<file path="config.mk">
export PLATFORM = ihp-sg13g2
export DESIGN_NAME = mesm6_iobus
export DESIGN_NICKNAME = d
export VERILOG_FILES = /design/src/rtl/mesm6_defines.sv /design/src/rtl/mesm6_iobus.sv
export SDC_FILE = /design/constraint.sdc
export NUM_CORES = 1
export LEC_CHECK = 0
export ABC_AREA = 1
export BUFFER_PORTS_ARGS = -buffer_cell sg13g2_buf_4
export CORE_ASPECT_RATIO = 0.9
export CORE_MARGIN = 20
export CORE_UTILIZATION = 43
export CTS_BUF_LIST = sg13g2_buf_4
export DETAILED_ROUTE_END_ITERATION = 7
export PLACE_DENSITY = 0.79
export SLEW_MARGIN = 0
export SYNTH_ARGS = -nofsm -noshare
export SYNTH_HDL_FRONTEND = slang
export SYNTH_SLANG_ARGS = --single-unit
</file>
<file path="constraint.sdc">
create_clock -name clk -period 1.1 [get_ports clk]
set_input_delay 0.165 -clock clk [delete_from_list [all_inputs] [get_ports clk]]
set_output_delay 0.165 -clock clk [all_outputs]
set_load 0.05 [all_outputs]
</file>
<file path="src/rtl/mesm6_defines.sv">
// Shared MESM-6 definitions: data word width, I/O bus address decode
// position and the I/O bus initiator state encoding.
package mesm6_defines;

    localparam int WORD_W     = 48;
    localparam int IO_SEL_LSB = 3;
    localparam int IO_IDX_W   = 3;

    typedef enum logic [1:0] {
        IO_IDLE,
        IO_STROBE,
        IO_WAIT,
        IO_RESP
    } iobus_state_t;

endpackage

</file>
<file path="src/rtl/mesm6_iobus.sv">
// Initiator side of the MESM-6 peripheral register bus: one CPU request at a
// time, single-cycle strobe to the addressed peripheral, done/timeout handling.
module mesm6_iobus
    import mesm6_defines::*;
#(
    parameter int NPERIPH = 4,
    parameter int TIMEOUT = 15,
    parameter int SEL_LSB = IO_SEL_LSB
)(
    input  logic                      clk,
    input  logic                      reset,
    input  logic                      cpu_req,
    input  logic                      cpu_we,
    input  logic [14:0]               cpu_addr,
    input  logic [WORD_W-1:0]         cpu_wdata,
    output logic                      cpu_ready,
    output logic                      cpu_done,
    output logic [WORD_W-1:0]         cpu_rdata,
    output logic                      cpu_err,
    output logic [14:0]               p_addr,
    output logic [WORD_W-1:0]         p_wdata,
    output logic [NPERIPH-1:0]        p_rd,
    output logic [NPERIPH-1:0]        p_wr,
    input  logic [WORD_W*NPERIPH-1:0] p_rdata,
    input  logic [NPERIPH-1:0]        p_done
);

    localparam int              TW     = $clog2(TIMEOUT);
    localparam logic [TW-1:0]   T_LAST = TW'(TIMEOUT - 1);
    localparam logic [IO_IDX_W:0] NP   = 4'(NPERIPH);

    iobus_state_t          state;
    logic [TW-1:0]         timer;
    logic                  we_q;
    logic [IO_IDX_W-1:0]   idx_q;
    logic [IO_IDX_W-1:0]   idx_in;
    logic                  idx_bad;
    logic [NPERIPH-1:0]    sel_onehot;
    logic                  sel_done;
    logic [WORD_W-1:0]     sel_rdata;

    assign idx_in  = cpu_addr[SEL_LSB+IO_IDX_W-1:SEL_LSB];
    assign idx_bad = {1'b0, idx_in} >= NP;

    // Strobe decode uses the incoming index; done/rdata select use the latched one
    always_comb begin
        sel_onehot = '0;
        sel_done   = 1'b0;
        sel_rdata  = '0;
        for (int k = 0; k < NPERIPH; k++) begin
            sel_onehot[k] = (idx_in == IO_IDX_W'(k));
            if (idx_q == IO_IDX_W'(k)) begin
                sel_done  = p_done[k];
                sel_rdata = p_rdata[k*WORD_W +: WORD_W];
            end
        end
    end

    always_ff @(posedge clk) begin
        if (reset) begin
            state     <= IO_IDLE;
            timer     <= '0;
            we_q      <= 1'b0;
            idx_q     <= '0;
            cpu_ready <= 1'b1;
            cpu_done  <= 1'b0;
            cpu_err   <= 1'b0;
            cpu_rdata <= '0;
            p_addr    <= '0;
            p_wdata   <= '0;
            p_rd      <= '0;
            p_wr      <= '0;
        end else begin
            case (state)
                IO_IDLE: begin
                    if (cpu_req && cpu_ready) begin
                        p_addr    <= cpu_addr;
                        p_wdata   <= cpu_wdata;
                        we_q      <= cpu_we;
                        idx_q     <= idx_in;
                        cpu_ready <= 1'b0;
                        if (idx_bad) begin
                            cpu_done  <= 1'b1;
                            cpu_err   <= 1'b1;
                            cpu_rdata <= '0;
                            state     <= IO_RESP;
                        end else begin
                            if (cpu_we)
                                p_wr <= sel_onehot;
                            else
                                p_rd <= sel_onehot;
                            state <= IO_STROBE;
                        end
                    end
                end
                // Strobe is held for one cycle only: peripheral writes have side effects
                IO_STROBE: begin
                    p_rd  <= '0;
                    p_wr  <= '0;
                    timer <= '0;
                    state <= IO_WAIT;
                end
                IO_WAIT: begin
                    if (sel_done) begin
                        cpu_rdata <= we_q ? '0 : sel_rdata;
                        cpu_err   <= 1'b0;
                        cpu_done  <= 1'b1;
                        state     <= IO_RESP;
                    end else if (timer == T_LAST) begin
                        cpu_rdata <= '0;
                        cpu_err   <= 1'b1;
                        cpu_done  <= 1'b1;
                        state     <= IO_RESP;
                    end else begin
                        timer <= timer + 1'b1;
                    end
                end
                IO_RESP: begin
                    cpu_done  <= 1'b0;
                    cpu_err   <= 1'b0;
                    cpu_ready <= 1'b1;
                    state     <= IO_IDLE;
                end
                default: state <= IO_IDLE;
            endcase
        end
    end

endmodule

</file>
# Word-level counts from Yosys, hierarchy flattened
# Index checks and enable logic that the tools add are counted.
# totals
n_memories,0
input_bits,263
mem_bits_rw,0
ff_bits,132
elab_cells,88
romBits,0
output_inout_bits,122
latch_bits,0
# op_classes
n_bitwise,0
order_cmp,1
add_sub_neg,1
reduce_logical,17
muxes,39
n_eq_ne,18
shift,0
div,0
multipliers,0
# op_table
op,count
48-bit 2-to-1 mux,9
48-bit case mux with 2 select lines,1
4-bit 2-to-1 mux,8
4-bit case mux with 2 select lines,3
4-bit AND reduction,4
"2-bit != test, second input constant",7
"3-bit by 2-bit == test with 1-bit output, second input constant",4
1-bit 2-to-1 mux,10
2-bit 2-to-1 mux,4
2-bit case mux with 4 select lines,1
2-bit nonzero test,4
"3-bit by 1-bit == test with 1-bit output, second input constant",2
3-bit zero test,2
1-bit case mux with 3 select lines,2
2-bit AND reduction,3
"4-bit by 1-bit adder with 4-bit output, second input constant",1
"2-bit == test, second input constant",2
"4-bit == test, second input constant",1
"3-bit greater-or-equal comparator, second input constant",1
"3-bit != test, second input constant",1
3-bit AND reduction,1
3-bit nonzero test,1
"2-bit by 1-bit == test with 1-bit output, second input constant",1
2-bit zero test,1
other kinds (2),2

# Logic depth before layout (Yosys ltp)
# logic_depth
ltp_word,8
depth_mapped,12
ltp_nobuf,9

# Least setup slack after synthesis
# OpenSTA, ideal clock, no wires.
# synth_path
path_type,reg2reg
from,reg p_addr[3] (netlist name)
to,reg cpu_rdata[10]
required_time_ns,0.972
synth_period_minus_slack_ns,1.295
path_stages_with_launch,13
n_path_buf,4
arrival_ns,1.167
setup_time_ns,0.128
setup_slack_ns,-0.195
path_cell_list,dfrbpq_1 buf_8 inv_4 nand3_1 nand2_1 nor2_2 nand3_1 buf_4 nand2_2 buf_8 buf_16 nand2_2 a21oi_2
# synth_rtl
item,line_no,source
to (signal assigned),mesm6_iobus.sv:105,cpu_rdata <= we_q ? '0 : sel_rdata;
to (decl),mesm6_iobus.sv:18,"output logic [WORD_W-1:0] cpu_rdata,"

==> metrics.cfg <==
[timing]
rsz0062_at_grt = yes
fin_worst_skew_ps = 12.6
max_slew.worst_pin.slew_ps = 255
final.setup.tns_ps = -4900
timing.final.ws_setup_ps = -149
fin_crit_sh_pct = 114
drv_fanout = 1
whs_ps = 93.1
final_hold_viol_count = 0
finalMaxSlewViolations = 0
fmax_mhz = 801
setup_viol = 55
fin_crit_ps = 1250
slew_headroom_pct = 89.8

[finish]
postLayoutCellArea_um2 = 21700
antennaDiodeCount = 0
layout_common_cells = buf_4, tiehi, dfrbpq_1
nNetsFinal = 1724
area_growth_pct = 83.6
final_common_cell = buf_4
drive_above_1_share_pct = 40.8

[global_route]
grt_pass1_wl_um = 63100
grt_pass1_vias = 8169
grt_max_degree = 17
grt.total_usage_pct = 13.3
globalRouteOverflowTotal = 0
antenna_found_initial = 0

[die]
die_x_um = 215
dieHeight_um = 197
n_tap_cell = 0
core_area_um2 = 26300
initial_core_util_pct = 44.9
die-area_um2 = 42400
ios = 385
rows = 40

[status]
status = complete, but fails checks
violations = fanout limit, setup timing

[cts]
clock_latency_ps = 390
cts_max_level = 5
tritoncts = done
cts_made_buffers = 49
clock_path_buffers = 3
cts.clk_slew.worst_paths_ps = 40
cts.sinks = 129
root_buffer = buf_4

[synthesis]
synth_area_um2 = 11800
synth_cells = 753
ys_seq_area_share_pct = 53.5
synth-seq-cells = 129
yosysWarningCount = 1
netlist-cell-type-count = 29
syn_area_per_cell_um2 = 15.7

[power_and_ir_drop]
ir_drop_mv = 10.1
pwr-share-clk_pct = 18.5
p_switching_mw = 4.50
swShare_pct = 28.4
p_comb_share_pct = 34.7
p_seq_share_pct = 46.8
power_mw = 15.8
power_density_nw_per_um2 = 728
p_leak_nw = 525
internal_power_mw = 11.3

[critical_path]
path_buf_inv = 3
crit_arrival_ps = 1490
path_delay_family = simple AND/OR/NAND/NOR gates
crit_chain = inv_8, nand3_1, nand2_1, nor2_2, nand3_1, nand2_2, buf_8, buf_8, nand2_1, a21oi_1
cpPeakStageDelay_ps = 230
cp-end-kind = flip-flop
critPathKind = flip-flop to flip-flop
startpoint_type = flip-flop
slowest_stage = dfrbpq_2
worstPathRequired_ps = 1350
crit_fanout = 8

[job]
drv_cap = 0

[detailed_routing]
viasPerCell = 5.46
vias = 7983
drt_iter0_markers = 510
route.detailed.drc = 0
routed_wl_um = 44200
firstDrtPassIters = 4
wl_per_cell_um = 30.3
ant_nets = 0

[worst_hold_path]
hp-class = input port to flip-flop

[placed_design]
port_buffers = 384
hpwl_um = 33200
place_area_um2 = 19300
gp_congestion = 0.609

==> cells in the mapped netlist (all sizes together) <==
master	n	area [um^2]
tiehi	1	7.26
inv	87	481
a22oi	115	1250
and3	1	12.7
nor3	4	58.1
nor2b	1	9.07
buf	62	617
nand3	11	99.8
nand4	1	10.9
nand2	119	904
and2	1	9.07
dfrbpq	129	6320
nor4	4	43.5
nand2b	1	9.07
a21oi	110	1050
o21ai	76	689
xnor2	1	14.5
nor2	27	210
a21o	2	25.4
==> registers in the layout, summed over array words and instances (netlist names) <==
name	flops
cpu_rdata	48
p_wdata	48
p_addr	15
p_rd	4
p_wr	4
timer	4
state	2
cpu_done	1
cpu_err	1
cpu_ready	1
we_q	1
==> tightest hold or removal path, stage by stage <==
cell	delay (ps)
buf_4	60
a22oi_1	70
nand2_1	60
nand2_1	50
a21oi_2	50
==> cell type report <==
class	instances	area [um^2]
tie	129	936
multi-input combinational	474	4590
sequential	129	6330
clock inverter	3	16.3
fill	987	4630
inverter	87	495
clock buffer	49	711
timing repair buffer	591	8640
==> final timing paths <==
path / startpoint / to / slack [ps] / cells after the start
setup / recovery: p_addr[3] / cpu_rdata[41] / -150 / 10
hold / removal: p_rdata[117] / cpu_rdata[21] / 90 / 5
setup reg to reg: p_addr[3] / cpu_rdata[41] / -150 / 10
hold reg to reg: p_wdata[11] / p_wdata[11] / 290 / 2
==> per-stage QoR <==
step	setup slack, ps	utilization (%)	std cells
4_1_cts	-101	81.8	1458
5_1_grt	-247	82.4	1462
3_5_place_dp	-227	73.2	1333
2_1_floorplan	-86.7	-	881
3_3_place_gp	-31.9	73.1	1331
6_report	-149	82.4	1462
==> power by group through the flow <==
stage	Combinational, mW	Sequential [mW]	Clock [mW]
floorplan	1.57	8.29	0
global placement	4.71	7.42	0
detailed placement	4.76	7.44	0
CTS	5.24	7.38	2.90
global route	5.81	7.44	3.14
finish	5.49	7.41	2.92
==> routing by layer <==
metal	GRT usage [%]	wire (um)
Metal2	31.7	21500
Metal3	21.9	21000
Metal4	0.580	1750
Metal5	0	1
==> timing repair <==
item,in CTS,in global routing
gates resized for setup,64,24
pin swaps,31,19
endpoints found under the setup margin,53,120
hold buffers,64,0
setup buffers,10,5
endpoints found under the hold margin,66,0
==> kinds of logic (layout without fill, tap and decap cells) <==
kind of cell / count (synthesis) / after routing / synth area share (%)
compound gates: 303 / 303 / 25.5
simple gates: 170 / 170 / 11.6
buf+inv: 149 / 730 / 9.29
flops: 129 / 129 / 53.5
other cells: 1 / 129 / 0.0614
xor+xnor: 1 / 1 / 0.123
Power figures use the tool's default switching activity.
